File: config.mk
export PLATFORM = asap7
export DESIGN_NAME = pwm_dac
export DESIGN_NICKNAME = d
export VERILOG_FILES = /design/src/rtl/pwm_dac_pkg.sv /design/src/rtl/pwm_dac_prescaler.sv /design/src/rtl/pwm_dac.sv
export SDC_FILE = /design/constraint.sdc
export NUM_CORES = 1
export LEC_CHECK = 0
export ABC_CLOCK_PERIOD_IN_PS = 525
export BUFFER_PORTS_ARGS = -buffer_cell BUFx2_ASAP7_75t_R
export CORE_ASPECT_RATIO = 0.6
export CORE_MARGIN = 2.5
export CORE_UTILIZATION = 55
export CORNER = WC
export CTS_CLUSTER_DIAMETER = 20
export DETAILED_ROUTE_END_ITERATION = 8
export MAX_ROUTING_LAYER = M5
export PLACE_DENSITY = 0.74
export SLEW_MARGIN = 20
export SYNTH_ARGS = -nofsm -noshare
export SYNTH_HDL_FRONTEND = slang
export SYNTH_SLANG_ARGS = --single-unit
File: constraint.sdc
# times in ps, capacitances in fF
create_clock -name clk -period 525 [get_ports clk]
set_clock_uncertainty 15 [all_clocks]
set_input_delay 157.5 -clock clk [delete_from_list [all_inputs] [get_ports clk]]
set_output_delay 157.5 -clock clk [all_outputs]
set_load 1 [all_outputs]
File: src/rtl/pwm_dac_pkg.sv
// PWM DAC shared types and constants.
// Optional overrun counter is enabled with PWM_DAC_OVF_CNT_EN.
package pwm_dac_pkg;

  typedef enum logic [1:0] {
    IDLE  = 2'd0,
    RUN   = 2'd1,
    DRAIN = 2'd2
  } state_t;

  localparam int DEF_WIDTH = 8;
  localparam int OVF_W     = 8;

endpackage

File: src/rtl/pwm_dac_prescaler.sv
// PWM DAC prescaler: one tick every DIV clocks.
// Clear holds the divider at zero and suppresses the tick.
module pwm_dac_prescaler #(
  parameter int DIV = 1
) (
  input  logic clk,
  input  logic rst,
  input  logic clear,
  output logic tick
);

  localparam int PW = (DIV > 1) ? $clog2(DIV) : 1;
  localparam logic [PW-1:0] LAST = PW'(DIV - 1);

  logic [PW-1:0] pcnt;

  assign tick = !clear && (pcnt == LAST);

  always_ff @(posedge clk or negedge rst) begin
    if (!rst) begin
      pcnt <= '0;
    end else if (clear || tick) begin
      pcnt <= '0;
    end else begin
      pcnt <= pcnt + 1'b1;
    end
  end

endmodule

File: src/rtl/pwm_dac.sv
// PWM DAC: buffered duty samples, period-aligned updates.
// Define PWM_DAC_OVF_CNT_EN to add the saturating overrun_cnt port.
module pwm_dac
  import pwm_dac_pkg::*;
#(
  parameter int WIDTH = DEF_WIDTH,
  parameter int DIV   = 1
) (
  input  logic             clk,
  input  logic             rst,
  input  logic             enable,
  input  logic [WIDTH-1:0] sample_in,
  input  logic             sample_valid,
  output logic             sample_ready,
  output logic             pwm_out,
  output logic             period_done
`ifdef PWM_DAC_OVF_CNT_EN
  ,
  output logic [OVF_W-1:0] overrun_cnt
`endif
);

  localparam logic [WIDTH-1:0] CMAX = '1;

  state_t           state;
  logic [WIDTH-1:0] cnt;
  logic [WIDTH-1:0] active_duty;
  logic [WIDTH-1:0] pending;
  logic             pending_full;
  logic             idle;
  logic             tick;
  logic             boundary;
  logic             accept;
  logic             load;

  assign idle         = (state == IDLE);
  assign sample_ready = !pending_full;
  assign accept       = sample_valid && !pending_full;
  assign boundary     = tick && (cnt == CMAX);
  assign load         = pending_full &&
                        ((idle && enable) || boundary);

  pwm_dac_prescaler #(
    .DIV (DIV)
  ) u_pre (
    .clk   (clk),
    .rst   (rst),
    .clear (idle),
    .tick  (tick)
  );

  always_ff @(posedge clk or negedge rst) begin
    if (!rst) begin
      state        <= IDLE;
      cnt          <= '0;
      active_duty  <= '0;
      pending      <= '0;
      pending_full <= 1'b0;
      pwm_out      <= 1'b0;
      period_done  <= 1'b0;
    end else begin
      period_done <= boundary;
      if (load) begin
        active_duty <= pending;
      end
      // accept and load never coincide: accept needs an empty buffer
      if (accept) begin
        pending      <= sample_in;
        pending_full <= 1'b1;
      end else if (load) begin
        pending_full <= 1'b0;
      end
      unique case (state)
        IDLE: begin
          cnt     <= '0;
          pwm_out <= 1'b0;
          if (enable) state <= RUN;
        end
        RUN: begin
          pwm_out <= (cnt < active_duty);
          if (tick) cnt <= cnt + 1'b1;
          if (!enable) state <= DRAIN;
        end
        DRAIN: begin
          pwm_out <= (cnt < active_duty);
          if (tick) cnt <= cnt + 1'b1;
          if (enable) state <= RUN;
          else if (boundary) state <= IDLE;
        end
        default: state <= IDLE;
      endcase
    end
  end

`ifdef PWM_DAC_OVF_CNT_EN
  always_ff @(posedge clk or negedge rst) begin
    if (!rst) begin
      overrun_cnt <= '0;
    end else if (sample_valid && pending_full &&
                 (overrun_cnt != '1)) begin
      overrun_cnt <= overrun_cnt + 1'b1;
    end
  end
`endif

endmodule
Word-level counts from Yosys, hierarchy flattened
Index checks and enable logic that the tools add are counted.
Operators by class
  add/sub/neg operators: 2
  magnitude comparators: 1
  equal/unequal tests: 7
  multiplexer cells: 11
  bitwise gates (word level): 1
  reductions and logical operators: 15
Operators with widths (number)
  $pmux 8 s2: 1
  $add 8x1->8 const B: 1
  $eq 8x8->1 const B: 1
  $lt 8x8->1: 1
  $mux 2: 4
  $mux 8: 1
  $pmux 2 s3: 1
  $logic_and 1x1->1: 5
  $ne 2x2->1 const B: 2
  $reduce_bool 2->1: 2
  $mux 1: 3
  $ne 3x3->1 const B: 1
  $reduce_and 3->1: 1
  $eq 2x1->1 const B: 1
  $eq 2x2->1 const B: 1
  $logic_not 1->1: 2
  $logic_not 2->1: 1
  $logic_or 1x1->1: 2
  $ne 2x1->1 const B: 1
  $pmux 1 s2: 1
  $reduce_and 2->1: 1
  $reduce_or 2->1: 1
  $add 1x1->1 const B: 1
  $not 1->1: 1
Storage, ports and cells
  flip-flop bits (word level): 30
  output and inout bits: 3
  logic and storage cells: 45

Longest topological paths before layout
Gate-level depths: netlist of the first run.
  depth after elaboration: 8
  mapped depth: 7
  mapped depth without buffers: 4

By module
From an unflattened synthesis of the first run, not the netlist that was laid out.
Second synthesis, totals
  cell total of the unflattened synthesis: 199
  area total of the unflattened synthesis: 27.381 sq um
By module, submodules not included
  pwm_dac: times used 1, cells an instance 198, area an instance 27.308 sq um, seq. area each 10.993 sq um
  pwm_dac_prescaler: times used 1, cells an instance 1, area an instance 0.073 sq um, seq. area each 0.000 sq um

Worst setup path after synthesis of the first run
Ideal clock, no wire load.
  path kind: register to register
  start: register cnt[2]
  end: register cnt[7]
  arrival time: 370.7 ps
  data required time: 475.5 ps
  setup slack: 104.7 ps
  cell stages (with the launch flop): 7
  buffers on the path: 2
  period minus slack after synthesis: 420.3 ps
  path through: DFFASRHQNx1 > BUFx6f > OR5x1 > BUFx6f > OR4x1 > XOR2x2 > OA21x2
Between the ends
  cells in the longest elaborated chain, start to end: 3
RTL lines
  from (decl): RTL line pwm_dac.sv:26  | logic [WIDTH-1:0] cnt;
  from (signal assigned): RTL line pwm_dac.sv:81  | if (tick) cnt <= cnt + 1'b1;
  from (signal assigned): RTL line pwm_dac.sv:86  | if (tick) cnt <= cnt + 1'b1;
  $add 8x1->8: RTL line pwm_dac.sv:81, pwm_dac.sv:86
  $mux 8: RTL line pwm_dac.sv:81, pwm_dac.sv:86
  $pmux 8 s2: RTL line pwm_dac.sv:73  | unique case (state)
Every way passes these cells. The select of a mux whose other input is x is not followed.
A chain may end at the register's enable or synchronous reset.

Worst setup path in the final report of the first run
  start: register cnt[3]
  end: register cnt[7]
The elaborated chain is that of the path after synthesis.

==> results.md, run 1 <==
- Syn Area/Cell: 0.156 sq um
- Clock transition at the registers of the reported paths: ~45 ps
- P&R area growth vs syn: 13.1%
- Worst setup EP type: flop
- DRC viols: 0
- Seq pwr share: 0.475
- Dpl hpwl: between 300 and 400 um
- P_leak: around 240 nW
- Die area: 137 sq um
- Clock network power share: 0.177
- Seq cells post-synth: 29
- Slowest CP cell: DFFASRHQNx1
- F_max: roughly 2300 MHz
- Crit path buf inv count: 0
- Wirelength, routed: ~420 um
- CP max FO: 7
- Final setup fails: 0
- Initial core utilization: 0.583
- Worst-Skew Late Latency: 76 ps
- Worst vdd ir: 1760 uV
- First-pass GRT wire length: around 670 um
- Post-CTS sizing: 0
- Final hold vios: 0
- Hold bufs inserted after CTS: 0
- Root buf cell: BUFx2
- Sw Pwr: roughly 0.063 mW
- Global route overflow: 0
- Family with the most delay on the worst path: simple AND/OR/NAND/NOR gates
- Sequential-to-total area share from yosys stat: 0.458
- CP peak stage delay: 125 ps
- I/O pin total: 15
- Least-Margin Pin Slew: 225 ps
- Vias/cell: between 6 and 7
- Routed Antenna Nets: 0
- Post-CTS Setup Inserts: 0
- Routability congestion estimate from global placement: 0.610
- RSZ-0062 raised after global routing: false
- Max H-tree Level: 2
- Power consumption: 0.183 mW
- Ys Warns: 1
- Pwr/cell area: just under 7000 nW/um^2
- Logic pwr share: 0.348
- TritonCTS Buffers: 5
- Hold Crit Class: flop to flop
- Initial DRT Pass Iterations: 4
- Max-cap viol count: 0
- ANT cells: 0
- Critical path cell sequence: OR5x1 > OR4x1 > XOR2x2 > OA21x2
- Setup_tns: 0 ps
- Input/output buffers: 14
- Die height: approximately 10 um
- Syn Inst Count: ~150
- GR Util All Layers: 0.0511
- Core Rows: 18
- Nets: around 210
- Bufs on Longest Clock Path: 2
- Switching share of power: 0.347
- DR vias: ~1500
- Pint: 0.119 mW
- Yosys cell types: 35
- Slew Viols, Final: 0
- Fin crit share: 0.824
- Fraction of layout cells with a size suffix above 1: 0.376
- CTS Sinks: 29
- CP Data Arrival Time: between 400 and 500 ps
- Mapped cell area: around 24 sq um
- Status: complete, no violations
- Die Span X: 13.5 um
- Core Box Area: about 41 sq um
- Worst setup SP type: flop
- CTS tree: done
- Worst slew margin: 0.295
- Most frequent cells in the layout: 29 x DFFASRHQNx1, 29 x TIEHIx1, 26 x BUFx2, 22 x OA21x2, 17 x INVx1
- Minimum clock period: ~430 ps
- WL/cell: ~1.8 um
- Pin count of the biggest net entering global routing: 30
- Number of global-route vias before repair: between 1000 and 1500
- Worst Path Required: 557 ps
- Crit Path Category: flop to flop
- Hold_ws: between 60 and 70 ps
- DR iter-0 viols: 93
## worst paths after layout
path,cells after the start,end,start,slack [ps]
setup reg to reg,4,cnt[7]$_DFFE_PN0P_,cnt[3]$_DFFE_PN0P_,93
hold reg to reg,1,active_duty[5]$_DFFE_PN0P_,pending[5]$_DFFE_PN0P_,69
max in group asynchronous,1,cnt[1]$_DFFE_PN0P_,rst,354
setup / recovery,4,cnt[7]$_DFFE_PN0P_,cnt[3]$_DFFE_PN0P_,93
min in group asynchronous,1,active_duty[1]$_DFFE_PN0P_,rst,91
hold / removal,1,active_duty[5]$_DFFE_PN0P_,pending[5]$_DFFE_PN0P_,69
## per-stage QoR
step,worst slack (ps),std cells,utilization,cell area (sq um)
6_report,92.6,233,0.659,27.2
5_1_grt,83.2,233,0.659,27.2
3_3_place_gp,107,225,0.643,26.5
3_5_place_dp,103,225,0.643,26.5
2_1_floorplan,105,182,-,25.2
4_1_cts,93.9,233,0.659,27.2
## logic make-up (layout without fill, tap and decap cells)
group	Yosys count	after routing	share of synthesized area
compound gates	60	60	0.306
xor+xnor	5	5	0.0334
buf+inv	30	45	0.0838
flops	29	29	0.458
other cells	1	29	0.00182
simple gates	29	29	0.117
## synth_stat cells
master	instances	area, sq um
NAND2x1	11	0.962
AOI211x1	1	0.175
BUFx5	1	0.117
AOI21x1	9	1.05
OR4x2	1	0.117
AO31x2	1	0.233
TIEHIx1	1	0.0437
XNOR2x2	1	0.160
AO221x1	2	0.292
OR5x1	1	0.117
NAND3x1	1	0.160
BUFx6f	3	0.437
BUFx3	1	0.0875
OR2x2	3	0.262
NOR3x1	1	0.160
XOR2x2	4	0.642
OR3x1	5	0.437
OA31x2	1	0.219
NOR2x2	1	0.146
AND3x1	1	0.0875
AO21x1	7	0.612
OA211x2	6	0.700
BUFx2	7	0.510
AOI22x1	2	0.292
OA21x2	22	2.25
AO221x2	1	0.160
AO211x2	3	0.700
OA22x2	1	0.146
DFFASRHQNx1	29	11.0
INVx1	17	0.744
NOR2x1	3	0.262
BUFx4f	1	0.117
OAI21x1	3	0.350
OR4x1	1	0.102
AO222x2	1	0.175
## per-layer routing
layer  wire length [um]  up-vias  GRT usage
M7                    0        -          -
M6                    0        0          -
M5                   23        0     0.0180
M4                   50       19     0.0225
M3                  184       89     0.0641
M2                  160      836     0.0892
M1                    -      584          -
## worst register-to-register path, delay by kind of cell, from the launching register on
family | cells | stage delay [ps]
AO/OA/AOI/OAI | 1 | 31
XOR/XNOR | 1 | 52
flip-flops | 1 | 125
AND/OR/NAND/NOR | 2 | 181
## cell type report
type | instances | area, sq um
Clock buffer | 7 | 0.612
Tie cell | 29 | 1.27
Tap cell | 36 | 1.05
Clock inverter | 1 | 0.0729
Multi-Input combinational cell | 94 | 11.0
Sequential cell | 29 | 11.0
Fill cell | 230 | 14.0
Inverter | 17 | 0.744
Timing Repair Buffer | 20 | 1.46
## power by group through the flow
stage	logic, mW	registers, mW	clock network, mW
2_1_floorplan	0.0563	0.0859	0
4_1_cts	0.0635	0.0868	0.0324
6_report	0.0635	0.0868	0.0324
5_1_grt	0.0667	0.0879	0.0343
3_5_place_dp	0.0632	0.0883	0
3_3_place_gp	0.0622	0.0882	0
## flip-flops by register name, indices dropped and copies added, names as in the netlist
register / cells
pwm_out: 1
pending: 8
active_duty: 8
pending_full: 1
period_done: 1
state: 2
cnt: 8
No activity file was read; power rests on OpenSTA's default activity.
==> run 2: changes to the inputs <==
- ABC_AREA: default -> 1
- ABC_CLOCK_PERIOD_IN_PS: 525 -> 358
- CORE_UTILIZATION: 55 -> 54
- PLACE_DENSITY: 0.74 -> 0.76
- clock period: 525 -> 358 ps (I/O delays scaled with it)
==> run 2 against run 1 <==
  * Critical path type unchanged
  * Largest cell class is now multi-input combinational cells
  * Clock-buffer cell count is the same
  * First-iteration DRC count shrank 27%
  * Synthesized cell count grew 9.7%
  * Worst setup slack lost 90 ps
  * Sequential power grew 45%
  * Design area grew 14%
  * Core utilization grew 7.1 points
  * Combinational power grew 110%
  * Area after synthesis grew 4.1%
  * Die area grew 3.4%
  * Final cell count grew 20%
==> results.md, run 2 <==
- Worst Path Required: between 300 and 400 ps
- Slowest CP cell: DFFASRHQNx1
- P&R area growth vs syn: 23.4%
- Pwr/cell area: 9970 nW/um^2
- Vias/cell: ~6.0
- Global route overflow: 0
- Minimum clock period: 355 ps
- GR Util All Layers: 0.0513
- Syn Area/Cell: 0.148 sq um
- Largest area contributor in the netlist: DFFASRHQNx1
- CP dominant cell by count: OAI21x1
- Wirelength, routed: ~450 um
- Max H-tree Level: 2
- Root buf cell: BUFx2
- Post-synth top area share: 0.440
- CTS Sinks: 29
- M2 Wirelength: about 160 um
- Worst hold path startpoint: enable
- DR iter-0 viols: 68
- Dpl hpwl: ~350 um
- Hold bufs inserted after CTS: 0
- CP peak stage delay: between 100 and 150 ps
- Fin crit share: 0.992
- Most frequent cells in the layout: 45 x BUFx2, 29 x DFFASRHQNx1, 29 x TIEHIx1, 24 x INVx1
- Worst slew margin: 0.394
- Bufs on Longest Clock Path: 2
- Clock transition at the registers of the reported paths: between 40 and 50 ps
- Mapped cell area: 25.0 sq um
- Finished Core Util: 0.730
- TritonCTS Buffers: 5
- Crit Path Category: flop to flop
- Initial DRT Pass Iterations: 3
- Seq cells post-synth: 29
- Top post-synthesis cells by area: DFFASRHQNx1 44%, OAI21x1 8.4%, NOR2x1 6.6%
- Crit path buf inv count: 1
- Die area: 142 sq um
- Setup_tns: 0 ps
- Reg2reg setup slack: approximately 2.8 ps
- WL/cell: about 1.6 um
- M3 WL post-DR: roughly 220 um
- Most common cell after layout, fill and taps aside: BUFx2
- Power consumption: a little over 0.3 mW
- Fillers: approximately 210
- RSZ-0062 raised after global routing: true
- Number of global-route vias before repair: between 1500 and 2000
- M4 WL: about 36 um
- Worst Hold Path EP: state[1]$_DFFE_PN0P_
- ANT cells: 0
- Critical path cell sequence: NAND2x2 > NAND3x2 > OAI21x1 > BUFx3 > NAND3x1 > OAI21x1
- Core Box Area: ~42 sq um
- CP Data Arrival Time: 385 ps
- Yosys cell types: 26
- Die height: slightly above 10 um
- CP max FO: 4
- Reg2Reg Depth: 6
- CTS tree: done
- Pin count of the biggest net entering global routing: 30
- Worst setup SP type: flop
- Worst setup EP type: flop
- Fraction of layout cells with a size suffix above 1: 0.313
- Slew Viols, Final: 0
- Ys Warns: 1
- Sequential-to-total area share from yosys stat: 0.440
- Nets: between 200 and 300
- Commonest cells in the netlist: 29 x DFFASRHQNx1, 25 x INVx1, 19 x NOR2x1
- Core Rows: 18
- Hold Crit Class: input pin to flop
- Routed Antenna Nets: 0
- Multi-input logic area: 12.3 sq um
- Syn Inst Count: 169
- Initial core utilization: 0.592
- Largest regs: active_duty x8, cnt x8, pending x8
- F_max: approximately 2800 MHz
- Worst-Skew Late Latency: 75 ps
- Max-cap viol count: 0
- DRC viols: 0
- Asr flop ratio synth: 1.00
- Hold_ws: ~24 ps
- Register area: between 10 and 15 sq um
- First-pass GRT wire length: between 700 and 800 um
- P_leak: 290 nW
- Final setup fails: 0
- Worst vdd ir: roughly 3100 uV
- Reg-to-Reg Start: state[0]$_DFFE_PN0P_
- I/O pin total: 15
- Top FF cell, synth: DFFASRHQNx1
- R2r endpoint: active_duty[6]$_DFFE_PN0P_
- Die Span X: 13.8 um
- DR vias: ~1700
- Least-Margin Pin Slew: between 150 and 200 ps
- Status: complete, no violations
- Final hold vios: 0
- Input/output buffers: 14
- Hold depth: 2
- Top-count cell post-synth: DFFASRHQNx1
- Routability congestion estimate from global placement: 0.576
- Family with the most delay on the worst path: flip-flops
run 2: cell types whose count changed after synthesis, sizes merged, moves of 6 or more:
cell,change
NAND3,+9
AND3,+8
NOR2,+16
OA211,-6
INV,+9
OAI21,+15
BUF,-6
OA21,-20
run 2: area by class of cell:
class | instances | share of cell area
Tie cell | 29 | 0.0411
Timing Repair Buffer | 45 | 0.111
Tap cell | 36 | 0.0340
Sequential cell | 29 | 0.356
Clock buffer | 7 | 0.0198
Multi-Input combinational cell | 106 | 0.397
Clock inverter | 1 | 0.00236
Inverter | 26 | 0.0378
run 2: layer usage:
layer,part of all wire,GRT usage,vias up
M1,-,-,651
M2,0.36,0.0844,903
M3,0.49,0.0758,90
M4,0.080,0.0148,22
M5,0.058,0.0174,0
M6,0,-,0
M7,0,-,-
run 2: through the flow:
stage	setup WS [ps]	std cells	cell area (sq um)
final	2.84	279	30.9
after global routing	-7.96	279	30.9
after CTS	0.827	273	30.2
after detailed placement	-0.923	260	29.0
after global placement	1.41	260	29.0
after floorplan	0.197	197	26.2
run 2: how the worst max path moves through the flow:
| stage | start | end | slack [ps] | cells past startpoint |
|---|---|---|---|---|
| final | state[0]$_DFFE_PN0P_ | active_duty[6]$_DFFE_PN0P_ | 3 | 6 |
| after global routing | cnt[2]$_DFFE_PN0P_ | pwm_out$_DFFE_PN0P_ | -8 | 6 |
| after CTS | cnt[0]$_DFFE_PN0P_ | active_duty[1]$_DFFE_PN0P_ | 0.8 | 7 |
| after detailed placement | cnt[1]$_DFFE_PN0P_ | cnt[6]$_DFFE_PN0P_ | -0.9 | 7 |
| after global placement | cnt[1]$_DFFE_PN0P_ | cnt[6]$_DFFE_PN0P_ | 1 | 7 |
| after floorplan | state[1]$_DFFE_PN0P_ | active_duty[5]$_DFFE_PN0P_ | 0.2 | 6 |
run 2: cell families after synthesis:
family | after synthesis | synth area share
AND/OR/NAND/NOR | 62 | 0.277
AO/OA/AOI/OAI | 38 | 0.166
buffers and inverters | 33 | 0.0781
flip-flops | 29 | 0.440
XOR/XNOR | 5 | 0.0321
adder cells (fa/ha/maj) | 1 | 0.00525
other | 1 | 0.00175
run 2: timing repair:
item | CTS | global route
cloned | 0 | 1
pin swaps | 4 | 7
setup buffers | 5 | 5
resized for setup | 2 | 6
endpoints found under the setup margin | 6 | 12
run 2: report_power, final:
| group | switching, mW | total (mW) | internal (mW) | leakage, nW |
|---|---|---|---|---|
| registers | 0.0219 | 0.126 | 0.104 | 63.1 |
| clock network | 0.0260 | 0.0475 | 0.0214 | 10.0 |
| logic | 0.0733 | 0.135 | 0.0612 | 217 |
==> run 3: changes to the inputs <==
- MAX_ROUTING_LAYER: M5 -> default
==> run 3 against run 2 <==
  * Worst hold slack worse by 1.0 ps
  * Critical path type unchanged
  * Non-clock buffer count fell by 7
  * Maximum frequency fell by 0.61%
  * Sequential share of layout area increased by 0.79 points
  * Register-to-register slack got worse by 2 ps
  * Wire length fell by 2.4%
  * Design area down 2.2%
  * Clock-buffer cell count is the same
  * Total power shrank 2.1%
==> results.md, run 3 (same netlist as run 2, synthesis figures left out) <==
- Status: complete, no violations
- Routability congestion estimate from global placement: about 0.52
- Global route overflow: 0
- CP Data Arrival Time: slightly below 400 ps
- RSZ-0062 raised after global routing: true
- Max H-tree Level: 2
- DRC viols: 0
- Die height: 10.3 um
- Fraction of layout cells with a size suffix above 1: 0.288
- Slew Viols, Final: 0
- Least-Margin Pin Slew: approximately 200 ps
- Register area: ~11 sq um
- Worst-Skew Late Latency: around 75 ps
- First-pass GRT wire length: 733 um
- Hold Crit Class: input pin to flop
- P_leak: 279 nW
- Max-cap viol count: 0
- GR Util All Layers: 0.0385
- Minimum clock period: between 300 and 400 ps
- Number of global-route vias before repair: around 1600
- Worst vdd ir: approximately 2800 uV
- Worst slew margin: 0.387
- Most frequent cells in the layout: 40 x BUFx2, 29 x DFFASRHQNx1, 29 x TIEHIx1, 24 x INVx1
- Final setup fails: 0
- Worst Path Required: slightly below 400 ps
- Core Rows: 18
- Vias/cell: 6.05
- Fin cells: around 270
- Largest regs: active_duty x8, cnt x8, pending x8
- F_max: roughly 2800 MHz
- Worst setup SP type: flop
- Core Box Area: 42.3 sq um
- Pin count of the biggest net entering global routing: 30
- Final hold vios: 0
- Worst setup EP type: flop
- Multi-input logic area: 12.1 sq um
- Wirelength, routed: about 440 um
- Fillers: around 220
- DR vias: between 1500 and 2000
- Hold bufs inserted after CTS: 0
- Hold_ws: around 23 ps
- Root buf cell: BUFx2
- Initial core utilization: 0.592
- Dpl hpwl: approximately 360 um
- Most common cell after layout, fill and taps aside: BUFx2
- CTS Sinks: 29
- Die Span X: 13.8 um
- Die area: 142 sq um
- WL/cell: about 1.6 um
- Placed Instances: 260
- P&R area growth vs syn: 20.7%
- Bufs on Longest Clock Path: 2
- TritonCTS Buffers: 5
- ANT cells: 0
- Crit Path Category: flop to flop
- DR iter-0 viols: 52
- Nets: roughly 250
- CP max FO: 3
- Clock transition at the registers of the reported paths: around 47 ps
- Routed Antenna Nets: 0
- Fin crit share: 0.998
- Pwr/cell area: between 9000 and 10000 nW/um^2
- I/O pin total: 15
- Input/output buffers: 14
- CTS tree: done
- Initial DRT Pass Iterations: 2
## run 3: worst paths after layout
kind                                            startpoint                          to  slack (ps)  depth (start not counted)
worst max-delay path                    cnt[2]$_DFFE_PN0P_         pwm_out$_DFFE_PN0P_         0.7                          6
worst min-delay path                                enable        state[1]$_DFFE_PN0P_          23                          2
worst max register to register          cnt[2]$_DFFE_PN0P_         pwm_out$_DFFE_PN0P_         0.7                          6
worst min register to register  active_duty[0]$_DFFE_PN0P_  active_duty[0]$_DFFE_PN0P_          73                          1
max in group asynchronous                              rst          cnt[4]$_DFFE_PN0P_         231                          1
min in group asynchronous                              rst          cnt[1]$_DFFE_PN0P_          43                          1
## run 3: where the power goes
group	internal (mW)	leakage, nW	total (mW)	switching (mW)
clock	0.0215	10.0	0.0475	0.0260
combinational	0.0570	206	0.127	0.0693
sequential	0.104	63.1	0.127	0.0235
total	0.182	279	0.301	0.119
## run 3: what timing repair did
action	in CTS	in global routing
endpoints found under the setup margin	8	12
setup buffers	3	1
endpoints found under the hold margin	0	0
resized for setup	2	4
pin swaps	4	4
## run 3: critical path, stage by stage (launching register included)
cell and delay [ps]:
DFFASRHQNx1 130, BUFx3 47, XOR2x2 50, NOR2x1 16
AOI21x1 24, NOR2x1 22, OAI21x1 19
## run 3: metrics by stage
step                      utilization  worst slack (ps)  setup TNS (ps)  instance area (sq um)  power, mW
after floorplan                     -             0.197               0                   26.2      0.228
after global placement          0.687              1.45               0                   29.0      0.247
after detailed placement        0.687             -1.12           -1.12                   29.0      0.251
after CTS                       0.711            0.0792               0                   30.0      0.300
after global routing            0.714             -11.1           -75.2                   30.2      0.312
final                           0.714             0.663               0                   30.2      0.301
## run 3: final cells by class
class / count / share of cell area
clock inverter: 1 / 0.00242
multi-input combinational: 106 / 0.402
timing repair buffer: 38 / 0.0957
tie: 29 / 0.0420
tap: 36 / 0.0348
inverter: 26 / 0.0386
clock buffer: 7 / 0.0203
sequential: 29 / 0.364
## run 3: layer usage
metal / GRT usage / vias up / routed length, um
M1: - / 638 / -
M2: 0.0815 / 905 / 158
M3: 0.0733 / 84 / 213
M4: 0.0140 / 19 / 36
M5: 0.0194 / 0 / 30
M6: 0 / 0 / 0
M7: 0 / - / 0
